[src/rtl/uart_rx_ctrl.sv]
`default_nettype none
// ------------------------------------------------------------------------
// uart_rx_ctrl : UART receive frame controller (start/data/parity/stop)
// Revision     : 1.0
// ------------------------------------------------------------------------
module uart_rx_ctrl #(
  parameter int DATA_W = 8
) (
  input  logic              CLK,
  input  logic              RST,
  input  logic              RX_IN,
  input  logic              PAR_EN,
  input  logic              PAR_TYP,
  input  logic [5:0]        Prescale,
  input  logic              sampled_bit,
  output logic              data_samp_en,
  output logic [5:0]        edge_cnt,
  output logic [5:0]        samp_prescale,
  output logic [DATA_W-1:0] P_DATA,
  output logic              data_valid,
  output logic              par_err,
  output logic              stp_err
);

  localparam int BW = $clog2(DATA_W + 1);
  localparam logic [BW-1:0] LAST_BIT = BW'(DATA_W - 1);

  localparam logic [2:0] S_IDLE   = 3'd0;
  localparam logic [2:0] S_START  = 3'd1;
  localparam logic [2:0] S_DATA   = 3'd2;
  localparam logic [2:0] S_PARITY = 3'd3;
  localparam logic [2:0] S_STOP   = 3'd4;

  logic [2:0]        state_q,  state_d;
  logic [5:0]        edge_q,   edge_d;
  logic [BW-1:0]     bit_q,    bit_d;
  logic [DATA_W-1:0] shift_q,  shift_d;
  logic [5:0]        presc_q,  presc_d;
  logic              par_en_q, par_en_d;
  logic              par_typ_q, par_typ_d;
  logic              ferr_q,   ferr_d;
  logic [DATA_W-1:0] pdata_q,  pdata_d;
  logic              valid_q,  valid_d;
  logic              perr_q,   perr_d;
  logic              serr_q,   serr_d;
  logic              w_bit_end;

  // ">=" rather than "==" so an illegal tiny Prescale still ends the bit
  assign w_bit_end = (edge_q >= (presc_q - 6'd1));

  always_comb begin
    state_d   = state_q;
    edge_d    = edge_q;
    bit_d     = bit_q;
    shift_d   = shift_q;
    presc_d   = presc_q;
    par_en_d  = par_en_q;
    par_typ_d = par_typ_q;
    ferr_d    = ferr_q;
    pdata_d   = pdata_q;
    valid_d   = 1'b0;
    perr_d    = 1'b0;
    serr_d    = 1'b0;

    if (state_q == S_IDLE) begin
      edge_d = 6'd0;
      if (!RX_IN) begin
        state_d   = S_START;
        edge_d    = 6'd1;
        bit_d     = '0;
        presc_d   = Prescale;
        par_en_d  = PAR_EN;
        par_typ_d = PAR_TYP;
        ferr_d    = 1'b0;
      end
    end else begin
      edge_d = w_bit_end ? 6'd0 : edge_q + 6'd1;
      if (w_bit_end) begin
        case (state_q)
          S_START: state_d = sampled_bit ? S_IDLE : S_DATA;
          S_DATA: begin
            shift_d = {sampled_bit, shift_q[DATA_W-1:1]};
            bit_d   = bit_q + BW'(1);
            if (bit_q == LAST_BIT) state_d = par_en_q ? S_PARITY : S_STOP;
          end
          S_PARITY: begin
            if (sampled_bit != (^shift_q ^ par_typ_q)) begin
              perr_d = 1'b1;
              ferr_d = 1'b1;
            end
            state_d = S_STOP;
          end
          S_STOP: begin
            serr_d = ~sampled_bit;
            if (sampled_bit && !ferr_q) begin
              valid_d = 1'b1;
              pdata_d = shift_q;
            end
            ferr_d  = 1'b0;
            state_d = S_IDLE;
          end
          default: state_d = S_IDLE;
        endcase
      end
    end
  end

  always_ff @(posedge CLK or negedge RST) begin
    if (!RST) begin
      state_q   <= S_IDLE;
      edge_q    <= 6'd0;
      bit_q     <= '0;
      shift_q   <= '0;
      presc_q   <= 6'd0;
      par_en_q  <= 1'b0;
      par_typ_q <= 1'b0;
      ferr_q    <= 1'b0;
      pdata_q   <= '0;
      valid_q   <= 1'b0;
      perr_q    <= 1'b0;
      serr_q    <= 1'b0;
    end else begin
      state_q   <= state_d;
      edge_q    <= edge_d;
      bit_q     <= bit_d;
      shift_q   <= shift_d;
      presc_q   <= presc_d;
      par_en_q  <= par_en_d;
      par_typ_q <= par_typ_d;
      ferr_q    <= ferr_d;
      pdata_q   <= pdata_d;
      valid_q   <= valid_d;
      perr_q    <= perr_d;
      serr_q    <= serr_d;
    end
  end

  assign data_samp_en  = (state_q != S_IDLE);
  assign edge_cnt      = edge_q;
  assign samp_prescale = presc_q;
  assign P_DATA        = pdata_q;
  assign data_valid    = valid_q;
  assign par_err       = perr_q;
  assign stp_err       = serr_q;

endmodule
`default_nettype wire

[config.mk]
export PLATFORM = ihp-sg13g2
export DESIGN_NAME = uart_rx_ctrl
export DESIGN_NICKNAME = d
export VERILOG_FILES = /design/src/rtl/uart_rx_ctrl.sv
export SDC_FILE = /design/constraint.sdc
export NUM_CORES = 1
export LEC_CHECK = 0
export BUFFER_PORTS_ARGS = -buffer_cell sg13g2_buf_2
export CAP_MARGIN = 20
export CORE_MARGIN = 20
export CORE_UTILIZATION = 55
export CTS_CLUSTER_DIAMETER = 30
export DETAILED_ROUTE_END_ITERATION = 16
export PLACE_DENSITY = 0.8
export SYNTH_ARGS = -nofsm -noshare
export SYNTH_HDL_FRONTEND = slang
export SYNTH_SLANG_ARGS = --single-unit
[constraint.sdc]
create_clock -name CLK -period 3 [get_ports CLK]
set_input_delay 0.6 -clock CLK [delete_from_list [all_inputs] [get_ports CLK]]
set_output_delay 0.6 -clock CLK [all_outputs]
set_load 0.005 [all_outputs]
==> key figures, run 1 <==
Placement
  – I/O Buffers: 35
  – Placement Setup Slack: 1.10 ns
  – Post-place instance area: 0.00400 sq mm
  – DPL Wire Length: 4.54 mm
  – Routability congestion estimate: approximately 0.48

Synthesis
  – Post-synthesis xor/xnor area fraction: 5.93%
  – Unique masters post-synth: 31
  – Synth Net Count: 201
  – Mapped Cells: 189
  – Simple-gate portion of the synthesized area: 17.3%
  – Synthesis warning total: 1
  – Avg Inst Size Synth: 19.4 sq um
  – Syn Std Cell Area: 0.00367 sq mm
  – Largest family of logic cells by synthesized area: simple AND/OR/NAND/NOR gates
  – Yosys reg bits: 41
  – Multiplexer share of the synthesized area: 10.4%
  – Post-synthesis compound-gate area fraction: about 7.3%
  – Sequential area share after synthesis: 54.7%

Finish
  – Finished Core Util: 68.0%
  – Ant diodes: 0
  – Commonest non-fill, non-tap cell in the layout: dfrbpq_1
  – Fin area: 0.00417 sq mm
  – Register area: 0.00201 sq mm
  – Multi-input gate area: ~0.0015 sq mm
  – Most frequent cells in the layout: dfrbpq_1, buf_2, inv_1, mux2_1, o21ai_1
  – Fill cell count: 288
  – P&R area growth vs syn: 13.7%
  – Nets@finish: approximately 260
  – Share of cells above drive strength 1: between 15 and 20%

Hold path
  – Hold Path Cell Cnt: 1
  – Worst Hold Class: reg2reg
  – Hold Crit Start: P_DATA[3]$_DFFE_PN0P_

Global routing
  – Vias in the first global route: between 1500 and 2000
  – First-pass GRT wire length: 9.32 mm
  – GRT Util Overall: 5.89%
  – Largest net degree at the start of global routing: 9
  – Total congestion overflow: 0
  – Initial antenna violation count: 0

Run status
  – Outcome: finished clean

Pwr
  – Total power: 1720 uW
  – Clock power frac: 14.1%
  – Switching portion of total power: 25.4%
  – P_leak: 0.147 uW
  – Pwr dens: between 400 and 500 mW/mm^2
  – Cell internal pwr: 1280 uW
  – Combinational Power Share: about a quarter
  – Seq pwr share: 59.6%
  – Switch Pwr: 437 uW
  – Max VDD drop: between 2000 and 3000 uV

Timing
  – Period utilization: 63.8%
  – RSZ-0062 raised after global routing: false
  – FMAX: 0.522 GHz
  – Max-slew headroom: 88.3%
  – TNS Setup: 0 ns
  – Final hold vios: 0
  – Final Critical Period: between 1.5 and 2 ns
  – PnR worst setup slack: ~1.1 ns
  – Slew Viols, Final: 0
  – Count of final setup violators: 0
  – Worst Max-Slew Pin Slew: around 0.29 ns
  – Pins over their fanout limit: 0
  – Clock skew: 0.00343 ns

Route
  – DR vias: 1461
  – Per-cell routed wire length: approximately 24 microns
  – Post-Route WL: 5.86 mm
  – DRC: 0
  – TritonRoute pass-1 iters: 4
  – DRT iter0 DRCs: ~70
  – Detail Route Antenna Nets: 0
  – Vias/cell: 5.89

Floorplanning
  – # rows: 20
  – Die Width: 122 microns
  – # IOs: 36
  – Die height: between 100 and 150 microns
  – Die area: 0.0148 sq mm
  – Tapcell count: 0
  – Core Area: 0.00613 sq mm
  – Initial Utilization: 59.8%

Critical path
  – Worst setup SP type: flop
  – Crit. End Element: flop
  – Worst r2r path cells: 10
  – WP data arrival: 2.00 ns
  – RR Startpoint: edge_cnt[0]$_DFF_PN0_
  – Setup CP Type: reg2reg
  – Worst Path Max Fanout: 7
  – Crit path from: edge_cnt[0]$_DFF_PN0_
  – CP required: around 3.1 ns

Clocking
  – Reg clk slew, reported paths: around 0.050 ns
  – Setup Buffers After CTS: 0
  – Num Clock Sinks: 41
  – CTS Buf Count: 9
  – CTS Root Cell: buf_4
  – Clock Latency Late Sink: 0.22 ns
  – CTS resizes: 0
  – Max clock buf depth: 2
  – Cts-stage hold buffer count: 0
  – CTS tree: done
  – CTS H-tree lvls: 3

Flow run
  – Max Cap Violations: 0
[stage by stage]
stage	hold slack (ns)	std cells
global placement	0.297	232
floorplan	0.283	189
detailed placement	0.304	232
global route	0.327	248
CTS	0.318	248
finish	0.320	248
[power by group through the flow]
stage               registers (uW)  logic [uW]  clock network, uW
finish                        1030         453                242
global route                  1040         503                270
CTS                           1030         456                249
detailed placement            1040         454                  0
global placement              1030         443                  0
floorplan                     1020         331                  0
[synthesized netlist by cell type, drive strengths merged]
master | count | area, sq um
nand4 | 3 | 32.7
nand3 | 6 | 54.4
a22oi | 3 | 32.5
a21o | 1 | 12.7
mux2 | 21 | 381
nand2 | 12 | 87.1
nand2b | 7 | 63.5
buf | 5 | 78.0
and3 | 3 | 38.1
and2 | 8 | 72.6
nor4 | 1 | 10.9
xnor2 | 12 | 174
nand3b | 2 | 25.4
a21oi | 1 | 9.07
inv | 15 | 81.6
nor3 | 6 | 54.4
or3 | 4 | 50.8
or4 | 2 | 29.0
o21ai | 14 | 127
nor2b | 3 | 27.2
nor2 | 7 | 54.4
or2 | 2 | 18.1
a221oi | 6 | 87.1
dfrbpq | 41 | 2010
xor2 | 3 | 43.5
and4 | 1 | 14.5
[routing by layer]
layer	vias to the layer above	GRT usage, %	routed length [microns]
Metal1	808	-	-
Metal2	635	14.0	2970
Metal3	18	9.98	2790
Metal4	0	0	93
Metal5	-	0	0
[kinds of logic (layout without fill, tap and decap cells)]
group                  count (synthesis)  in the layout
AND/OR/NAND/NOR                       67             67
AO/OA/AOI/OAI                         25             25
multiplexers                          21             21
XOR/XNOR                              15             15
buffers and inverters                 20             79
flip-flops                            41             41
[worst paths after layout]
| kind | end | slack [ns] |
|---|---|---|
| max in group asynchronous | shift_q[6]$_DFFE_PN0P_ | 1.86 |
| worst max register to register | ferr_q$_DFFE_PN0P_ | 1.09 |
| min in group asynchronous | shift_q[1]$_DFFE_PN0P_ | 0.61 |
| worst min-delay path | P_DATA[3]$_DFFE_PN0P_ | 0.32 |
| worst min register to register | P_DATA[3]$_DFFE_PN0P_ | 0.32 |
| worst max-delay path | ferr_q$_DFFE_PN0P_ | 1.09 |
[area by class of cell]
cell class	instances	area share, %
repair buffers	48	9.87
flip-flops and latches	41	48.2
multi-input cells	128	36.0
clock inverters	7	0.913
inverters	15	1.96
clock buffers	9	3.13
[flip-flops by register name (all words and copies together) (netlist names)]
register / count
par_typ_q: 1
shift_q: 8
stp_err: 1
state_q: 3
data_valid: 1
par_err: 1
edge_cnt: 6
par_en_q: 1
bit_q: 4
ferr_q: 1
samp_prescale: 6
P_DATA: 8
[worst max-delay path, cell delays in order, from the launching register on]
cell and delay [ns]:
dfrbpq_1 0.25, nand2b_1 0.08, a221oi_1 0.22, or3_1 0.16, a221oi_1 0.09, a221oi_1 0.18, or2_1 0.18, buf_1 0.15
buf_1 0.15, nand4_1 0.17, a221oi_1 0.15
(Power assumes the default switching activity.)
==> run 2, diff against run 1 <==
--- a/config.mk
+++ b/config.mk
@@ -8,10 +8,10 @@
 export BUFFER_PORTS_ARGS = -buffer_cell sg13g2_buf_2
 export CAP_MARGIN = 20
 export CORE_MARGIN = 20
-export CORE_UTILIZATION = 55
+export CORE_UTILIZATION = 50
 export CTS_CLUSTER_DIAMETER = 30
 export DETAILED_ROUTE_END_ITERATION = 16
-export PLACE_DENSITY = 0.8
+export PLACE_DENSITY = 0.77
 export SYNTH_ARGS = -nofsm -noshare
 export SYNTH_HDL_FRONTEND = slang
 export SYNTH_SLANG_ARGS = --single-unit
==> constraint.sdc (replaced) <==
create_clock -name CLK -period 1.6 [get_ports CLK]
set_input_delay 0.32 -clock CLK [delete_from_list [all_inputs] [get_ports CLK]]
set_output_delay 0.32 -clock CLK [all_outputs]
set_load 0.005 [all_outputs]
==> run 2 against run 1 <==
Setup slack lost 1.2 ns. Hold slack got worse by 0.073 ns. The run now ends with negative setup slack unresolved. Cell count is 13% higher. Combinational power up 130%. First-iteration DRC count increased by 6.9%.
==> key figures, run 2 (same netlist as run 1, synthesis figures left out) <==
Finish
  – Register area: 0.00202 sq mm (was 0.00201 sq mm)
  – Finished Core Util: 66.6% (was 68.0%)
  – Fin area: 0.00451 sq mm (was 0.00417 sq mm)
  – Ant diodes: 0 (unchanged)
  – Commonest non-fill, non-tap cell in the layout: buf_2 (was dfrbpq_1)
  – Multi-input gate area: 0.00152 sq mm (was 0.00150 sq mm)
  – Most frequent cells in the layout: buf_2, buf_1, dfrbpq_1, inv_1, mux2_1 (was dfrbpq_1, buf_2, inv_1, mux2_1, o21ai_1)
  – Nets@finish: 288 (was 255)
  – Share of cells above drive strength 1: 23.1% (was 18.5%)
  – P&R area growth vs syn: 23.0% (was 13.7%)
  – Fill cell count: 349 (was 288)

Global routing
  – Vias in the first global route: 1718 (was 1520)
  – Total congestion overflow: 0 (unchanged)
  – Initial antenna violation count: 0 (unchanged)
  – First-pass GRT wire length: 10.7 mm (was 9.32 mm)
  – GRT Util Overall: 6.17% (was 5.89%)
  – Largest net degree at the start of global routing: 9 (unchanged)

Timing
  – Count of final setup violators: 24 (was 0)
  – Worst Max-Slew Pin Slew: 0.313 ns (was 0.293 ns)
  – RSZ-0062 raised after global routing: true (was false)
  – Max-slew headroom: 87.5% (was 88.3%)
  – Period utilization: 105% (was 63.8%)
  – Final Critical Period: 1.68 ns (was 1.91 ns)
  – Pins over their fanout limit: 0 (unchanged)
  – Final hold vios: 0 (unchanged)
  – PnR worst setup slack: -0.0786 ns (was 1.09 ns)
  – FMAX: 0.596 GHz (was 0.522 GHz)
  – Clock skew: 0.00581 ns (was 0.00343 ns)
  – Slew Viols, Final: 0 (unchanged)

Critical path
  – WP data arrival: 1.78 ns (was 2.00 ns)
  – Most frequent CP cell: buf_1 (was a221oi_1)
  – Delay-heaviest family, CP: compound AO/OA/AOI/OAI gates (unchanged)
  – Crit path buffers/inverters: 3 (was 2)
  – Worst r2r path cells: 11 (was 10)
  – Crit-path slowest cell: a221oi_1 (was dfrbpq_1)
  – Worst path cell trace: nand3b_1 > a221oi_1 > buf_1 > or4_1 > nand3_1 > buf_1 > a221oi_1 > nor2_2 > buf_1 > a22oi_1 > o21ai_1 (was nand2b_1 > a221oi_1 > or3_1 > a221oi_1 > a221oi_1 > or2_1 > buf_1 > buf_1 > nand4_1 > a221oi_1)
  – Worst setup SP type: flop (unchanged)
  – Crit. path cell count: 11 (was 10)
  – Setup CP Type: reg2reg (unchanged)
  – CP required: 1.70 ns (was 3.09 ns)
  – Max incr delay on CP: 0.21 ns (was 0.25 ns)
  – Crit. End Element: flop (unchanged)
  – Worst Path Max Fanout: 7 (unchanged)

Route
  – DR vias: 1660 (was 1461)
  – DRT iter0 DRCs: 77 (was 72)
  – Post-Route WL: 6.75 mm (was 5.86 mm)
  – TritonRoute pass-1 iters: 4 (unchanged)
  – Per-cell routed wire length: 24.0 microns (was 23.6 microns)
  – Vias/cell: 5.91 (was 5.89)
  – Metal3 Wirelength: 3.08 mm (was 2.79 mm)
  – DRC: 0 (unchanged)
  – Detail Route Antenna Nets: 0 (unchanged)
  – Metal4 WL: 139 microns (was 93 microns)
  – Metal2 WL: 3.53 mm (was 2.97 mm)

Pwr
  – Switch Pwr: 900 uW (was 437 uW)
  – Pwr dens: 762 mW/mm^2 (was 413 mW/mm^2)
  – Cell internal pwr: 2540 uW (was 1280 uW)
  – Total power: 3440 uW (was 1720 uW)
  – Switching portion of total power: 26.2% (was 25.4%)
  – P_leak: 0.167 uW (was 0.147 uW)
  – Combinational Power Share: 30.6% (was 26.3%)
  – Max VDD drop: 5840 uV (was 2810 uV)
  – Seq pwr share: 56.1% (was 59.6%)
  – Clock power frac: 13.4% (was 14.1%)

Floorplanning
  – # rows: 21 (was 20)
  – Die area: 0.0158 sq mm (was 0.0148 sq mm)
  – Die Width: 126 microns (was 122 microns)
  – Initial Utilization: 54.1% (was 59.8%)
  – Core Area: 0.00678 sq mm (was 0.00613 sq mm)
  – # IOs: 36 (unchanged)
  – Tapcell count: 0 (unchanged)
  – Die height: 126 microns (was 122 microns)

Run status
  – Outcome: finished with violations (was finished clean)
  – Failing checks: negative setup slack

Hold path
  – Hold Path Cell Cnt: 3 (was 1)
  – Worst Hold Class: in2reg (was reg2reg)

Flow run
  – Max Cap Violations: 0 (unchanged)

Placement
  – Routability congestion estimate: 0.513 (was 0.476)
  – Placement Setup Slack: -0.0756 ns (was 1.10 ns)
  – DPL Wire Length: 4.92 mm (was 4.54 mm)
  – Post-place instance area: 0.00420 sq mm (was 0.00400 sq mm)
  – I/O Buffers: 35 (unchanged)

Clocking
  – Reg clk slew, reported paths: 0.05 ns (about the same)
  – Num Clock Sinks: 41 (unchanged)
  – CTS Root Cell: buf_4 (unchanged)
  – CTS H-tree lvls: 3 (unchanged)
  – CTS Buf Count: 9 (unchanged)
  – Clock Latency Late Sink: 0.23 ns (was 0.22 ns)
  – CTS tree: done (unchanged)
  – Max clock buf depth: 2 (unchanged)
-- run 2: stage by stage --
step                      setup TNS, ns  instances  hold WS, ns
final                            -0.985        281        0.247
after global routing              -3.98        281        0.228
after CTS                      -0.00357        274        0.238
after global placement         -0.00689        253        0.298
after detailed placement         -0.701        253        0.305
after floorplan                       0        189        0.283
-- run 2: layer usage --
metal / share of wire, % / up-vias / track usage (%)
Metal5: 0 / - / 0
Metal4: 2.1 / 0 / 0.0896
Metal3: 46 / 39 / 10.2
Metal2: 52 / 757 / 15.0
Metal1: - / 864 / -
-- run 2: final timing paths --
check | slack (ns) | to | start
max | -0.08 | bit_q[1]$_DFFE_PN0P_ | samp_prescale[0]$_DFFE_PN0P_
min | 0.25 | par_en_q$_DFFE_PN0P_ | PAR_EN
max reg2reg | -0.08 | bit_q[1]$_DFFE_PN0P_ | samp_prescale[0]$_DFFE_PN0P_
min reg2reg | 0.32 | bit_q[2]$_DFFE_PN0P_ | bit_q[2]$_DFFE_PN0P_
max in group asynchronous | 0.88 | shift_q[5]$_DFFE_PN0P_ | RST
min in group asynchronous | 0.33 | shift_q[1]$_DFFE_PN0P_ | RST
-- run 2: cell type report --
cell class	instances	share of cell area (%)
timing repair buffer	81	16.0
multi-input combinational	128	33.7
clock inverter	7	0.844
inverter	15	1.81
sequential	41	44.7
clock buffer	9	2.89
-- run 2: what timing repair did --
action                                  CTS  global route
resized for setup                         8             8
hold buffers                              0             0
setup buffers                             5             8
endpoints found under the setup margin   27            31
pin swaps                                11            13
cloned                                    0             0
-- run 2: worst min-delay path, cell delays in order --
cell and delay [ns]:
buf_2 0.06, nand2_1 0.03, o21ai_1 0.04
-- run 2: power by group through the flow --
stage	Clock, uW	Sequential (uW)	Combinational, uW
2_1_floorplan	0	1910	621
5_1_grt	512	1950	1170
3_5_place_dp	0	1930	944
6_report	459	1930	1050
4_1_cts	470	1920	985
3_3_place_gp	0	1920	927
==> run 3, diff against run 2 <==
==> constraint.sdc (replaced) <==
create_clock -name CLK -period 1.6 [get_ports CLK]
set_input_delay 0.08 -clock CLK [delete_from_list [all_inputs] [get_ports CLK]]
set_output_delay 0.08 -clock CLK [all_outputs]
set_load 0.005 [all_outputs]
==> run 3 against run 2 <==
The run still ends with negative setup slack unresolved. Final area increased by 0.28%. Sequential power about the same. Die area unchanged. Highest routed layer unchanged. Global-route usage decreased by 0.084 points. Clock power about the same.
==> key figures, run 3 (same netlist as run 1, synthesis figures left out) <==
Flow run
  – Max Cap Violations: 0 (unchanged)

Global routing
  – Initial antenna violation count: 0 (unchanged)
  – Total congestion overflow: 0 (unchanged)
  – GRT Util Overall: 6.09% (was 6.17%)
  – Vias in the first global route: 1707 (was 1718)
  – First-pass GRT wire length: 10.5 mm (was 10.7 mm)
  – Largest net degree at the start of global routing: 9 (unchanged)

Critical path
  – Crit. End Element: flop (unchanged)
  – Worst setup SP type: flop (unchanged)
  – Worst Path Max Fanout: 8 (was 7)
  – Crit path from: samp_prescale[0]$_DFFE_PN0P_ (unchanged)
  – Setup CP Type: reg2reg (unchanged)
  – RR Startpoint: samp_prescale[0]$_DFFE_PN0P_ (unchanged)
  – CP required: 1.71 ns (was 1.70 ns)
  – WP data arrival: 1.78 ns (about the same)

Timing
  – Pins over their fanout limit: 0 (unchanged)
  – Clock skew: 0.00725 ns (was 0.00581 ns)
  – Max-slew headroom: 87.7% (was 87.5%)
  – PnR worst setup slack: -0.0661 ns (was -0.0786 ns)
  – Period utilization: 104% (was 105%)
  – FMAX: 0.600 GHz (was 0.596 GHz)
  – Worst Max-Slew Pin Slew: 0.308 ns (was 0.313 ns)
  – Hold_ws: 0.0136 ns (was 0.247 ns)
  – Final hold vios: 0 (unchanged)
  – RSZ-0062 raised after global routing: true (unchanged)
  – Count of final setup violators: 21 (was 24)
  – Slew Viols, Final: 0 (unchanged)
  – Final Critical Period: 1.67 ns (was 1.68 ns)

Pwr
  – P_leak: 0.169 uW (was 0.167 uW)
  – Combinational Power Share: 30.5% (was 30.6%)
  – Switch Pwr: 897 uW (was 900 uW)
  – Switching portion of total power: 26.1% (was 26.2%)
  – Seq pwr share: 56.1% (about the same)
  – Cell internal pwr: 2540 uW (about the same)
  – Clock power frac: 13.4% (about the same)
  – Pwr dens: 760 mW/mm^2 (was 762 mW/mm^2)
  – Max VDD drop: 5430 uV (was 5840 uV)

Floorplanning
  – # rows: 21 (unchanged)
  – Die height: 126 microns (unchanged)
  – Die area: 0.0158 sq mm (unchanged)
  – # IOs: 36 (unchanged)
  – Die Width: 126 microns (unchanged)
  – Tapcell count: 0 (unchanged)
  – Core Area: 0.00678 sq mm (unchanged)
  – Initial Utilization: 54.1% (unchanged)

Route
  – Vias/cell: 5.73 (was 5.91)
  – DR vias: 1617 (was 1660)
  – Post-Route WL: 6.59 mm (was 6.75 mm)
  – Per-cell routed wire length: 23.4 microns (was 24.0 microns)
  – TritonRoute pass-1 iters: 5 (was 4)
  – Detail Route Antenna Nets: 0 (unchanged)
  – DRC: 0 (unchanged)
  – DRT iter0 DRCs: 76 (was 77)

Finish
  – Most frequent cells in the layout: buf_1, buf_2, dfrbpq_1, inv_1, mux2_1 (was buf_2, buf_1, dfrbpq_1, inv_1, mux2_1)
  – Fill cell count: 330 (was 349)
  – Ant diodes: 0 (unchanged)
  – Commonest non-fill, non-tap cell in the layout: buf_1 (was buf_2)
  – Register area: 0.00202 sq mm (about the same)
  – Fin area: 0.00453 sq mm (was 0.00451 sq mm)
  – P&R area growth vs syn: 23.4% (was 23.0%)
  – Nets@finish: 289 (was 288)
  – Multi-input gate area: 0.00152 sq mm (about the same)
  – Finished Core Util: 66.7% (was 66.6%)
  – Share of cells above drive strength 1: 21.6% (was 23.1%)

Clocking
  – CTS Root Cell: buf_4 (unchanged)
  – CTS Buf Count: 9 (unchanged)
  – Clock Latency Late Sink: 0.23 ns (about the same)
  – Max clock buf depth: 2 (unchanged)
  – Num Clock Sinks: 41 (unchanged)
  – CTS H-tree lvls: 3 (unchanged)
  – Reg clk slew, reported paths: 0.05 ns (about the same)
  – CTS tree: done (unchanged)

Placement
  – Post-place instance area: 0.00419 sq mm (was 0.00420 sq mm)
  – I/O Buffers: 35 (unchanged)
  – Placement Setup Slack: -0.143 ns (was -0.0756 ns)
  – DPL Wire Length: 5.01 mm (was 4.92 mm)
  – Routability congestion estimate: 0.514 (was 0.513)

Run status
  – Outcome: finished with violations (unchanged)
  – Failing checks: negative setup slack (unchanged)

Hold path
  – Worst Hold Class: in2reg (unchanged)
  – Hold Crit Start: Prescale[2] (was PAR_EN)
-- run 3: power groups by stage --
stage / combinational (uW) / clock, uW / sequential [uW]
3_3_place_gp: 923 / 0 / 1920
2_1_floorplan: 621 / 0 / 1910
5_1_grt: 1170 / 516 / 1960
3_5_place_dp: 954 / 0 / 1930
4_1_cts: 1030 / 475 / 1920
6_report: 1050 / 462 / 1930
-- run 3: critical path: stages (launching register included) --
cell and delay (ns):
dfrbpq_2 0.20, nand2b_1 0.08, a221oi_1 0.22, or3_1 0.17, buf_1 0.08, o21ai_1 0.07
a221oi_1 0.16, or2_1 0.13, and4_1 0.17, buf_8 0.10, mux2_1 0.16
-- run 3: routing by layer --
metal   track usage [%]  up-vias  wire (microns)
Metal4                0        0              75
Metal5                0        -               0
Metal3             9.90       14            3040
Metal2             15.1      729            3480
Metal1                -      874               -
-- run 3: through the flow --
stage / setup TNS (ns) / power [uW] / instances
finish: -0.790 / 3440 / 282
global route: -3.39 / 3640 / 282
CTS: -0.556 / 3420 / 278
detailed placement: -2.33 / 2880 / 253
global placement: 0 / 2840 / 253
floorplan: 0 / 2530 / 189
-- run 3: final cells by class --
class                      instances  share of cell area (%)
clock inverter                     7                   0.842
inverter                          15                    1.80
timing repair buffer              82                    16.4
multi-input combinational        128                    33.5
clock buffer                       9                    2.89
sequential                        41                    44.6
-- run 3: worst paths after layout --
check,cells past startpoint,end,slack (ns)
setup / recovery,10,P_DATA[1]$_DFFE_PN0P_,-0.07
hold / removal,3,samp_prescale[2]$_DFFE_PN0P_,0.01
setup reg to reg,10,P_DATA[1]$_DFFE_PN0P_,-0.07
hold reg to reg,1,P_DATA[5]$_DFFE_PN0P_,0.32
max in group asynchronous,3,shift_q[2]$_DFFE_PN0P_,1.05
min in group asynchronous,1,state_q[1]$_DFFE_PN0P_,0.09
-- run 3: what timing repair did --
| item | CTS | global route |
|---|---|---|
| setup buffers | 8 | 5 |
| pin swaps | 13 | 12 |
| hold buffers | 2 | 0 |
| resized for setup | 11 | 4 |
| hold endpoints to repair | 2 | 0 |
| endpoints found under the setup margin | 30 | 30 |
